## config.mk

```make
export PLATFORM = ihp-sg13g2
export DESIGN_NAME = sgd_error_stage
export DESIGN_NICKNAME = d
export VERILOG_FILES = /design/src/rtl/sgd_error_stage.sv
export SDC_FILE = /design/constraint.sdc
export NUM_CORES = 1
export LEC_CHECK = 0
export ABC_AREA = 1
export BUFFER_PORTS_ARGS = -buffer_cell sg13g2_buf_2
export CAP_MARGIN = 0
export CELL_PAD_IN_SITES_DETAIL_PLACEMENT = 0
export CELL_PAD_IN_SITES_GLOBAL_PLACEMENT = 2
export CORE_ASPECT_RATIO = 0.6
export CORE_MARGIN = 20
export CORE_UTILIZATION = 40
export CTS_CLUSTER_DIAMETER = 120
export DETAILED_ROUTE_END_ITERATION = 16
export GPL_TIMING_DRIVEN = 1
export PLACE_DENSITY = 0.83
export SYNTH_ARGS = -nofsm -noshare
export SYNTH_HDL_FRONTEND = slang
export SYNTH_SLANG_ARGS = --single-unit
```

## constraint.sdc

```tcl
create_clock -name clk -period 5.9 [get_ports clk]
set_clock_uncertainty 0.1 [all_clocks]
set_input_delay 0.885 -clock clk [delete_from_list [all_inputs] [get_ports clk]]
set_output_delay 0.885 -clock clk [all_outputs]
set_load 0.02 [all_outputs]
```

## src/rtl/sgd_error_stage.sv

```systemverilog
// -----------------------------------------------------------------------------
// sgd_error_stage
//
// Error-computation stage feeding the SGD weight-update stages. It collects
// NUM_CHUNKS partial dot-product beats (w.x) for one sample, subtracts the
// label y, scales by the learning rate mu and presents
//   err = (mu * (w.x - y)) >>> MU_SHIFT
// as the broadcast data_in operand. One sample is in flight at a time.
//
// Build option:
//   SGD_ERR_SATURATE_EN  defined   -> scaled error clamps to the signed range
//                                     of bitwidth bits
//                        undefined -> low bitwidth bits kept (two's wrap)
//   Timing and ports are identical in both builds.
//
// Ports:
//   clk         rising-edge clock
//   rst         asynchronous reset, active low
//   psum_valid  partial-sum beat valid
//   psum_ready  stage accepts a beat (IDLE/ACCUM only, low in reset)
//   psum_in     partial dot product of one chunk (signed)
//   y_in        label, sampled on the final beat only (signed)
//   mu          learning rate, sampled on the final beat only (unsigned)
//   err_valid   err_out valid
//   err_ready   downstream consumes err_out
//   err_out     registered scaled error (signed)
//   beat_cnt    index of the next expected beat
//   busy        high whenever the FSM is not IDLE
// -----------------------------------------------------------------------------
module sgd_error_stage #(
  parameter int bitwidth      = 16,
  parameter int inputBitwidth = 8,
  parameter int NUM_CHUNKS    = 4,
  parameter int MU_SHIFT      = 8,
  localparam int CW = (NUM_CHUNKS > 1) ? $clog2(NUM_CHUNKS) : 1
) (
  input  logic                     clk,
  input  logic                     rst,
  input  logic                     psum_valid,
  output logic                     psum_ready,
  input  logic [bitwidth-1:0]      psum_in,
  input  logic [bitwidth-1:0]      y_in,
  input  logic [inputBitwidth-1:0] mu,
  output logic                     err_valid,
  input  logic                     err_ready,
  output logic [bitwidth-1:0]      err_out,
  output logic [CW-1:0]            beat_cnt,
  output logic                     busy
);

  // Accumulator carries 4 guard bits so up to 16 full-scale beats cannot wrap.
  localparam int AW = bitwidth + 4;
  // Product keeps full precision of the widened difference times unsigned mu,
  // so the clamp in the saturating build sees the true magnitude.
  localparam int PW = AW + inputBitwidth + 1;

`ifdef SGD_ERR_SATURATE_EN
  localparam bit SATURATE = 1'b1;
`else
  localparam bit SATURATE = 1'b0;
`endif

  typedef enum logic [1:0] {IDLE, ACCUM, SCALE, HOLD} state_t;

  state_t                    state, state_next;
  logic                      ready_c;
  logic signed [AW-1:0]      acc, diff;
  logic [inputBitwidth-1:0]  mu_q;
  logic signed [AW-1:0]      psum_ext, y_ext, sum_next;
  logic                      accept, last_beat, final_beat;
  logic signed [PW-1:0]      prod, shifted;
  logic                      pos_ovf, neg_ovf;
  logic [bitwidth-1:0]       err_sized;

  // ---------------------------------------------------------------------------
  // FSM: state register + next-state/output decode
  // ---------------------------------------------------------------------------
  always_ff @(posedge clk or negedge rst) begin
    if (!rst) state <= IDLE;
    else      state <= state_next;
  end

  always_comb begin
    // NOTE: every signal assigned here gets a default first so no path leaves
    // it unassigned; otherwise synthesis infers a latch.
    state_next = state;
    ready_c    = 1'b0;
    unique case (state)
      IDLE: begin
        ready_c = 1'b1;
        if (psum_valid) state_next = (NUM_CHUNKS == 1) ? SCALE : ACCUM;
      end
      ACCUM: begin
        ready_c = 1'b1;
        if (psum_valid && last_beat) state_next = SCALE;
      end
      SCALE: state_next = HOLD;
      HOLD:  if (err_ready) state_next = IDLE;
      default: state_next = IDLE;
    endcase
  end

  // Gating with rst keeps the stage from advertising ready while held in reset.
  assign psum_ready = ready_c & rst;
  assign busy       = (state != IDLE);

  // ---------------------------------------------------------------------------
  // Datapath
  // ---------------------------------------------------------------------------
  assign accept     = psum_valid && psum_ready;
  assign last_beat  = (beat_cnt == CW'(NUM_CHUNKS - 1));
  assign final_beat = accept && (((state == IDLE) && (NUM_CHUNKS == 1)) ||
                                 ((state == ACCUM) && last_beat));

  assign psum_ext = AW'($signed(psum_in));
  assign y_ext    = AW'($signed(y_in));
  // Beat 0 (accepted in IDLE) starts a fresh sum rather than adding to acc.
  assign sum_next = ((state == IDLE) ? '0 : acc) + psum_ext;

  assign prod    = $signed(diff) * $signed({1'b0, mu_q});
  assign shifted = prod >>> MU_SHIFT;
  // Result fits in bitwidth bits only if all bits above the sign bit agree.
  assign pos_ovf = !shifted[PW-1] && (|shifted[PW-2:bitwidth-1]);
  assign neg_ovf =  shifted[PW-1] && !(&shifted[PW-2:bitwidth-1]);

  always_comb begin
    err_sized = shifted[bitwidth-1:0];
    if (SATURATE && pos_ovf) err_sized = {1'b0, {(bitwidth-1){1'b1}}};
    if (SATURATE && neg_ovf) err_sized = {1'b1, {(bitwidth-1){1'b0}}};
  end

  // NOTE: sequential state uses non-blocking assignments so every register
  // samples pre-edge values, independent of statement order.
  always_ff @(posedge clk or negedge rst) begin
    if (!rst) begin
      acc       <= '0;
      diff      <= '0;
      mu_q      <= '0;
      beat_cnt  <= '0;
      err_out   <= '0;
      err_valid <= 1'b0;
    end else begin
      if (accept) begin
        acc <= sum_next;
        if (final_beat) begin
          diff     <= sum_next - y_ext;
          mu_q     <= mu;
          beat_cnt <= '0;
        end else begin
          beat_cnt <= beat_cnt + CW'(1);
        end
      end
      if (state == SCALE) begin
        err_out   <= err_sized;
        err_valid <= 1'b1;
      end
      if ((state == HOLD) && err_ready) err_valid <= 1'b0;
    end
  end

endmodule

```

==> flow_summary.yaml, run 1 <==
run_status:
  outcome: "finished, violations left"
  violations: "fanout limit"
cts:
  ctsResizeCount: 0
  cts_tree: "done"
  clock_path_buffers: 2
  hold_buffers: 0
  cts_post_setup_buffers_inserted: 0
  cts_max_level: 4
  clkLatencyLatePin_ns: 0.30
  clk_pin_slew_ns: 0.03
  cts_buffers: 17
  cts.sinks: 69
  cts-root-buf: "buf_8"
place:
  dp_hpwl_mm: 27.34
  placed_cell_area_um2: 17390
  portBuffers: 64
  pre_cts_ws_ns: 2.187
  gp_congestion: 0.4611
synthesis:
  synth_area_um2: 17120
  synth_seq_area_share_pct: 19.75
  synth_compound_area_share_pct: 10.93
  synth_simple_gate_area_share_pct: 36.35
  synth_mux_area_share_pct: 0.9540
  ys_warn_count: 1
  synth_xor_xnor_area_share_pct: 22.13
  synth-seq-cells: 69
  syn_inst: 1547
  syn_nets: 1591
  synth_cell_types: 33
  avgSynthCellArea_um2: 11.06
  synth_comb_area_leader: "simple AND/OR/NAND/NOR gates"
floorplanning:
  die_area_um2: 61480
  start_util_pct: 41.38
  ios: 65
  dieWidth_um: 307.1
  num_rows: 41
  coreArea_um2: 41360
  nWellTaps: 0
  die_h_um: 200.2
sta:
  setup_viol: 0
  period_needed_ns: 3.522
  setup_ws_ns: 2.378
  relSlewSlack_pct: 86.99
  fmax_mhz: 284.0
  rsz0062_at_grt: "false"
  setup_tns_ns: 0
  hold_viol_final: 0
  worst_pin_slew_ns: 0.3263
  drv_fanout: 1
  fin_crit_sh_pct: 59.69
  drv_slew: 0
global_routing:
  grt_pass1_wl_mm: 53.42
  grt_usage_pct: 7.230
  grt_overflow: 0
  antenna_found_initial: 0
  grt_pass1_vias: 9337
  grt_max_degree: 17
critical_path:
  rrSetupSlack_ns: 2.38
  worstPathRequired_ns: 5.98
  path_max_fanout: 7
  cp_top_family: "simple AND/OR/NAND/NOR gates"
  crit_top_cell: "nand2_1"
  critical_path_arrival_ns: 3.60
  cp_slowest_cell: "dfrbpq_1"
  reg2reg_from: "mu_q[2]$_DFFE_PN0P_"
  endpoint_kind: "flip-flop"
  path_class: "flip-flop to flip-flop"
  cp-start-kind: "flip-flop"
  critPathLaunch: "mu_q[2]$_DFFE_PN0P_"
  critPathMaxStageDelay_ns: 0.26
  critPathBufInv: 3
routing:
  wl_metal4_um: 285
  drc: 0
  vias: 8915
  ant_nets: 0
  drt_iter0_drc: 243
  route.metal3.wl_mm: 15.45
  vias_per_cell: 5.456
  wl_per_cell_um: 19.87
  drt-metal2-wl_mm: 16.73
  drt-pass1-iter-count: 4
  drt-total-wl_mm: 32.47
worst_hold_path:
  min_from: "beat_cnt[1]$_DFFE_PN0P_"
  hp-class: "flip-flop to flip-flop"
final_layout:
  design_area_um2: 18200
  synthToLayoutAreaGrowth_pct: 6.339
  drive_above_1_share_pct: 6.977
  seqCellArea_um2: 3380
  multiInputGateArea_um2: 12040
  num-fill-cells: 2730
  diodes: 0
  nNetsFinal: 1669
flow_run:
  cap_violations: 0
## final timing paths
check | endpoint | cells past startpoint
setup / recovery | err_out[15]$_DFFE_PN0P_ | 34
setup reg to reg | err_out[15]$_DFFE_PN0P_ | 34
hold / removal | beat_cnt[1]$_DFFE_PN0P_ | 1
min in group asynchronous | err_out[8]$_DFFE_PN0P_ | 1
max in group asynchronous | mu_q[4]$_DFFE_PN0P_ | 6
hold reg to reg | beat_cnt[1]$_DFFE_PN0P_ | 1
## layout by cell type (no fill, tap or decap), types with 2 or more instances in the layout
cell type / Yosys / final
buf_16: 0 / 16
a21o_1: 28 / 28
nor2_1: 168 / 168
buf_2: 8 / 64
inv_1: 169 / 180
dfrbpq_1: 69 / 69
mux2_1: 9 / 9
nor2_2: 2 / 2
nor3_1: 7 / 7
nand2b_2: 3 / 3
nand4_1: 2 / 2
nand3b_1: 4 / 4
nand3_1: 83 / 83
xor2_1: 98 / 98
xnor2_1: 163 / 163
a22oi_1: 9 / 9
a21oi_1: 115 / 115
nand2b_1: 53 / 53
buf_1: 38 / 61
nor2b_1: 21 / 21
nand2_2: 24 / 24
o21ai_1: 38 / 38
nand2_1: 362 / 362
and3_1: 7 / 7
or2_1: 8 / 8
and2_1: 33 / 33
## worst reg2reg max path: cells and delay by family (launching register included)
family | cells | stage delay, ns
xor gates and xnor gates | 4 | 0.75
DFF | 1 | 0.26
and+or+nand+nor | 27 | 2.01
buffers and inverters | 3 | 0.30
## cells in the mapped netlist, drive strengths merged
library cell | instances | area share (%)
nand2b | 56 | 3.1
buf | 66 | 4.4
and3 | 7 | 0.52
inv | 171 | 5.5
nor2 | 170 | 7.3
nand4 | 2 | 0.13
or2 | 8 | 0.42
a221oi | 1 | 0.085
nand2 | 386 | 17
nor2b | 21 | 1.1
dfrbpq | 69 | 20
and2 | 33 | 1.7
nand3 | 83 | 4.4
a22oi | 9 | 0.57
xor2 | 98 | 8.3
nor3 | 8 | 0.47
nor4 | 1 | 0.064
nand3b | 4 | 0.30
xnor2 | 163 | 14
mux2 | 9 | 0.95
a21oi | 116 | 6.2
o21ai | 38 | 2.0
a21o | 28 | 2.1
## area by class of cell
cell class	count	share of cell area, %
multi-input combinational	1241	66.17
sequential	69	18.57
timing repair buffer	125	5.622
inverter	171	5.193
clock buffer	17	4.117
clock inverter	11	0.3289
## sequential cells by signal, indices dropped and copies added, names as in the netlist
register / count
acc: 20
beat_cnt: 2
diff: 20
err_out: 16
err_valid: 1
mu_q: 8
state: 2
## stage by stage
stage	std cells	hold WS, ns	utilization [%]
floorplan	1547	0.1794	-
global placement	1606	0.1901	42.05
detailed placement	1606	0.1925	42.05
CTS	1634	0.2035	44.01
global route	1634	0.2208	44.01
finish	1634	0.1965	44.01
## metal layers
metal	vias to the layer above	part of all wire, %	track usage [%]
Metal4	0	0.88	0
Metal3	54	48	12.81
Metal1	4989	-	-
Metal5	-	0	0
Metal2	3872	52	16.48
## cell families (layout without fill, tap and decap cells)
family / after synthesis / count (layout)
xor+xnor: 261 / 261
flops: 69 / 69
compound gates: 192 / 192
simple gates: 779 / 779
mux: 9 / 9
buf+inv: 237 / 324
Power of run 1 is left out: the tool's default activity adds up to more than one toggle a clock period on the data nets, which glitch-free logic cannot reach.
==> run 2: changes to the inputs <==
--- a/config.mk
+++ b/config.mk
@@ -12,11 +12,11 @@
 export CELL_PAD_IN_SITES_GLOBAL_PLACEMENT = 2
 export CORE_ASPECT_RATIO = 0.6
 export CORE_MARGIN = 20
-export CORE_UTILIZATION = 40
+export CORE_UTILIZATION = 34
 export CTS_CLUSTER_DIAMETER = 120
 export DETAILED_ROUTE_END_ITERATION = 16
 export GPL_TIMING_DRIVEN = 1
-export PLACE_DENSITY = 0.83
+export PLACE_DENSITY = 0.74
 export SYNTH_ARGS = -nofsm -noshare
 export SYNTH_HDL_FRONTEND = slang
 export SYNTH_SLANG_ARGS = --single-unit
==> constraint.sdc (replaced) <==
create_clock -name clk -period 3 [get_ports clk]
set_clock_uncertainty 0.1 [all_clocks]
set_input_delay 0.45 -clock clk [delete_from_list [all_inputs] [get_ports clk]]
set_output_delay 0.45 -clock clk [all_outputs]
set_load 0.02 [all_outputs]
==> run 2 against run 1 <==
Register-to-register slack got worse by 2.4 ns. Global-route usage decreased by 0.15 points. First-iteration DRC count increased by 27%. The run ends with fanout limit, setup timing unresolved. Flip-flop and latch count unchanged. Final cell count rose by 20%. Sequential share of layout area is 2.4 points lower. Clock-buffer cell count did not move. Fmax rose by 16%.
==> flow_summary.yaml, run 2 (synthesized netlist as in run 1, its figures left out) <==
run_status:
  outcome: "finished, violations left"
  violations: "fanout limit, setup timing"
routing:
  wl_per_cell_um: 19.07
  drt-total-wl_mm: 37.39
  ant_nets: 0
  vias_per_cell: 5.087
  route.metal3.wl_mm: 17.32
  drt-metal2-wl_mm: 19.53
  drc: 0
  drt-pass1-iter-count: 4
  vias: 9976
  wl_metal4_um: 546
  drt_iter0_drc: 309
final_layout:
  num-fill-cells: 3314
  layout.cells.most_common: "buf_1"
  nNetsFinal: 1996
  diodes: 0
  drive_above_1_share_pct: 11.63
  final_cell_mix: "buf_1 (351), nand2_1 (314), inv_1 (177)"
  top_regs: "acc x20, diff x20, err_out x16"
  final_util_pct: 42.87
  synthToLayoutAreaGrowth_pct: 23.30
  final_cells: 1961
global_routing:
  antenna_found_initial: 0
  grt_max_degree: 17
  grt_usage_pct: 7.077
  grt_pass1_vias: 10350
  grt_overflow: 0
  grt_pass1_wl_mm: 59.58
critical_path:
  crit_top_cell: "nand2_2"
  endpoint_kind: "flip-flop"
  critical_path_arrival_ns: 3.02
  path_max_fanout: 5
  path_class: "flip-flop to flip-flop"
  cp-start-kind: "flip-flop"
  cp_top_family: "simple AND/OR/NAND/NOR gates"
  critPathMaxStageDelay_ns: 0.24
  cp_slowest_cell: "dfrbpq_2"
  critPathBufInv: 3
  worstPathRequired_ns: 2.99
sta:
  setup_tns_ns: -0.07346
  drv_fanout: 1
  fmax_mhz: 329.8
  hold_viol_final: 0
  setup_ws_ns: -0.03227
  period_needed_ns: 3.032
  worst_pin_slew_ns: 0.4561
  relSlewSlack_pct: 81.81
  setup_viol: 3
  fin_crit_sh_pct: 101.1
  drv_slew: 0
  rsz0062_at_grt: "true"
floorplanning:
  num_rows: 45
  coreArea_um2: 49230
  dieWidth_um: 329.7
  start_util_pct: 34.77
  die_area_um2: 70480
  die_h_um: 213.8
  ios: 65
  nWellTaps: 0
cts:
  cts-root-buf: "buf_16"
  clock_path_buffers: 2
  cts_max_level: 4
  clk_pin_slew_ns: 0.03
  cts_buffers: 17
  cts_tree: "done"
  cts.sinks: 69
  clkLatencyLatePin_ns: 0.24
place:
  dp_hpwl_mm: 30.71
  portBuffers: 64
  gp_congestion: 0.4651
  numPlacedInstances: 1862
  pre_cts_ws_ns: -0.1599
flow_run:
  cap_violations: 0
worst_hold_path:
  hp-class: "flip-flop to flip-flop"
## run 2: per-layer routing
layer   global-route usage, %  vias up  part of all wire, %
Metal5                      0        -                    0
Metal3                  12.50       92                   46
Metal1                      -     5634                    -
Metal4                0.09197        0                  1.5
Metal2                  16.06     4250                   52
## run 2: worst paths after layout
kind                       depth (start not counted)                       to  slack (ns)               startpoint
max                                               30  err_out[14]$_DFFE_PN0P_       -0.03      mu_q[1]$_DFFE_PN0P_
min                                                1  beat_cnt[1]$_DFFE_PN0P_        0.20  beat_cnt[1]$_DFFE_PN0P_
max reg2reg                                       30  err_out[14]$_DFFE_PN0P_       -0.03      mu_q[1]$_DFFE_PN0P_
min reg2reg                                        1  beat_cnt[1]$_DFFE_PN0P_        0.20  beat_cnt[1]$_DFFE_PN0P_
max in group asynchronous                          6       acc[7]$_DFFE_PN0P_        1.21                      rst
min in group asynchronous                          2      acc[13]$_DFFE_PN0P_        0.68                      rst
## run 2: final cells by class
class	instances	area (um2)	share of cell area, %
inverters	171	950.7	4.505
clock inverters	11	59.88	0.2837
clock buffers	17	771.1	3.654
flip-flops and latches	69	3406	16.14
multi-input cells	1241	12270	58.13
repair buffers	452	3649	17.29
## run 2: worst reg2reg max path: cells and delay by family (launching register included)
family | cells | stage delay [ns]
xor+xnor | 6 | 0.86
simple gates | 19 | 1.28
buf+inv | 3 | 0.26
flops | 1 | 0.24
compound gates | 2 | 0.14
## run 2: through the flow
| stage | hold slack, ns | cell area [um2] |
|---|---|---|
| 5_1_grt | 0.2168 | 21110 |
| 2_1_floorplan | 0.1794 | 17120 |
| 6_report | 0.1963 | 21110 |
| 3_3_place_gp | 0.1843 | 19340 |
| 4_1_cts | 0.1989 | 20400 |
| 3_5_place_dp | 0.1884 | 19340 |
## run 2: what timing repair did
action	in CTS	in global routing
endpoints found under the setup margin	4	13
setup buffers	24	51
hold endpoints to repair	0	0
pin swaps	14	94
resized for setup	20	87
hold buffers	0	0
cloned	0	0
Power of run 2 is left out for the same reason.
==> run 3: changes to the inputs <==
--- a/config.mk
+++ b/config.mk
@@ -12,11 +12,12 @@
 export CELL_PAD_IN_SITES_GLOBAL_PLACEMENT = 2
 export CORE_ASPECT_RATIO = 0.6
 export CORE_MARGIN = 20
-export CORE_UTILIZATION = 34
+export CORE_UTILIZATION = 38
 export CTS_CLUSTER_DIAMETER = 120
 export DETAILED_ROUTE_END_ITERATION = 16
 export GPL_TIMING_DRIVEN = 1
-export PLACE_DENSITY = 0.74
+export PLACE_DENSITY = 0.79
+export SKIP_CTS_REPAIR_TIMING = 1
 export SYNTH_ARGS = -nofsm -noshare
 export SYNTH_HDL_FRONTEND = slang
 export SYNTH_SLANG_ARGS = --single-unit
==> constraint.sdc (replaced) <==
create_clock -name clk -period 3.2 [get_ports clk]
set_clock_uncertainty 0.1 [all_clocks]
set_input_delay 0.48 -clock clk [delete_from_list [all_inputs] [get_ports clk]]
set_output_delay 0.48 -clock clk [all_outputs]
set_load 0.02 [all_outputs]
==> run 3 against run 2 <==
The flow finishes with violations (fanout limit). Core utilization is 2.6 points higher. Clock-buffer cell count unchanged. Global-route usage increased by 0.20 points. Largest cell class unchanged. Worst hold slack improved by 0.0045 ns. Setup slack improved by 0.15 ns.
==> flow_summary.yaml, run 3 (synthesized netlist as in run 1, its figures left out) <==
run_status:
  outcome: "finished, violations left"
  violations: "fanout limit"
sta:
  fmax_mhz: 324.2
  setup_ws_ns: 0.1158
  hold_viol_final: 0
  drv_slew: 0
  worst_pin_slew_ns: 0.5452
  fin_crit_sh_pct: 96.38
  period_needed_ns: 3.084
  setup_viol: 0
  drv_fanout: 1
  relSlewSlack_pct: 78.26
  rsz0062_at_grt: "true"
critical_path:
  crit_top_cell: "nand2_2"
  path_class: "flip-flop to flip-flop"
  endpoint_kind: "flip-flop"
  cp-start-kind: "flip-flop"
  cp_slowest_cell: "dfrbpq_2"
  path_max_fanout: 5
  critical_path_arrival_ns: 3.17
  rrSetupSlack_ns: 0.12
  critPathBufInv: 3
  worstPathRequired_ns: 3.28
  cp_top_family: "simple AND/OR/NAND/NOR gates"
  critPathMaxStageDelay_ns: 0.22
  r2r-end: "err_out[15]$_DFFE_PN0P_"
  reg2reg_from: "diff[7]$_DFFE_PN0P_"
  reg2reg_depth: 33
place:
  numPlacedInstances: 1724
  portBuffers: 64
  pre_cts_ws_ns: -0.03939
  gp_congestion: 0.4614
  placed_cell_area_um2: 18310
  dp_hpwl_mm: 29.07
final_layout:
  diodes: 0
  layout.cells.most_common: "nand2_1"
  final_cells: 1796
  nNetsFinal: 1831
  num-fill-cells: 2854
  top_regs: "acc x20, diff x20, err_out x16"
  design_area_um2: 19740
  synthToLayoutAreaGrowth_pct: 15.34
  drive_above_1_share_pct: 11.14
  final_cell_mix: "nand2_1 (331), buf_1 (197), inv_1 (177)"
worst_hold_path:
  hp-class: "flip-flop to flip-flop"
  min_to: "acc[3]$_DFFE_PN0P_"
  min_from: "acc[3]$_DFFE_PN0P_"
  hold_depth: 2
cts:
  clock_path_buffers: 2
  clkLatencyLatePin_ns: 0.30
  cts_max_level: 4
  cts_buffers: 17
  cts.sinks: 69
  cts-root-buf: "buf_8"
  clk_pin_slew_ns: 0.03
  cts_tree: "done"
routing:
  drt-pass1-iter-count: 4
  ant_nets: 0
  drt_iter0_drc: 305
  vias: 9401
  drt-total-wl_mm: 35.12
  vias_per_cell: 5.234
  wl_per_cell_um: 19.55
  drc: 0
global_routing:
  grt_max_degree: 17
  grt_pass1_vias: 9738
  grt_overflow: 0
  grt_usage_pct: 7.281
  grt_pass1_wl_mm: 56.51
  antenna_found_initial: 0
flow_run:
  cap_violations: 0
floorplanning:
  num_rows: 42
  dieWidth_um: 314.0
  die_area_um2: 64180
  start_util_pct: 39.41
  nWellTaps: 0
  coreArea_um2: 43440
  ios: 65
  die_h_um: 204.4
## run 3: worst max path at each step
stage,start,to,slack (ns),cells past startpoint
floorplan,psum_in[0],diff[19]$_DFFE_PN0P_,0.36,30
global route,mu_q[5]$_DFFE_PN0P_,err_out[12]$_DFFE_PN0P_,-0.20,31
detailed placement,psum_in[0],diff[18]$_DFFE_PN0P_,-0.04,30
finish,diff[7]$_DFFE_PN0P_,err_out[15]$_DFFE_PN0P_,0.12,33
global placement,psum_in[0],diff[18]$_DFFE_PN0P_,0.02,30
CTS,mu_q[5]$_DFFE_PN0P_,err_out[15]$_DFFE_PN0P_,-0.02,28
## run 3: routing by layer
metal / wire (um) / track usage (%) / up-vias
Metal5: 0 / 0 / -
Metal4: 442 / 0.07355 / 0
Metal3: 16100 / 12.69 / 82
Metal2: 18580 / 16.76 / 4009
Metal1: - / - / 5310
## run 3: cell type report
type	instances	area [um2]	area share, %
clock buffers	17	749.3	3.796
clock inverters	11	59.88	0.3033
inverters	171	950.7	4.816
repair buffers	287	2379	12.05
multi-input cells	1241	12190	61.77
flip-flops and latches	69	3409	17.27
## run 3: worst register-to-register path: cells and delay by family, from the launching register on
| family | cells | stage delay [ns] |
|---|---|---|
| flip-flops | 1 | 0.22 |
| buffers and inverters | 3 | 0.26 |
| AND/OR/NAND/NOR | 25 | 1.48 |
| XOR/XNOR | 5 | 0.91 |
## run 3: metrics by stage
stage | util (%) | TNS [ns] | hold slack [ns]
after floorplan | - | 0 | 0.1794
after global placement | 42.14 | 0 | 0.1922
after detailed placement | 42.14 | -0.09461 | 0.1939
after CTS | 44.01 | -0.02150 | 0.2041
after global routing | 45.45 | -0.9327 | 0.2231
final | 45.45 | 0 | 0.2008
Power of run 3 is left out for the same reason.
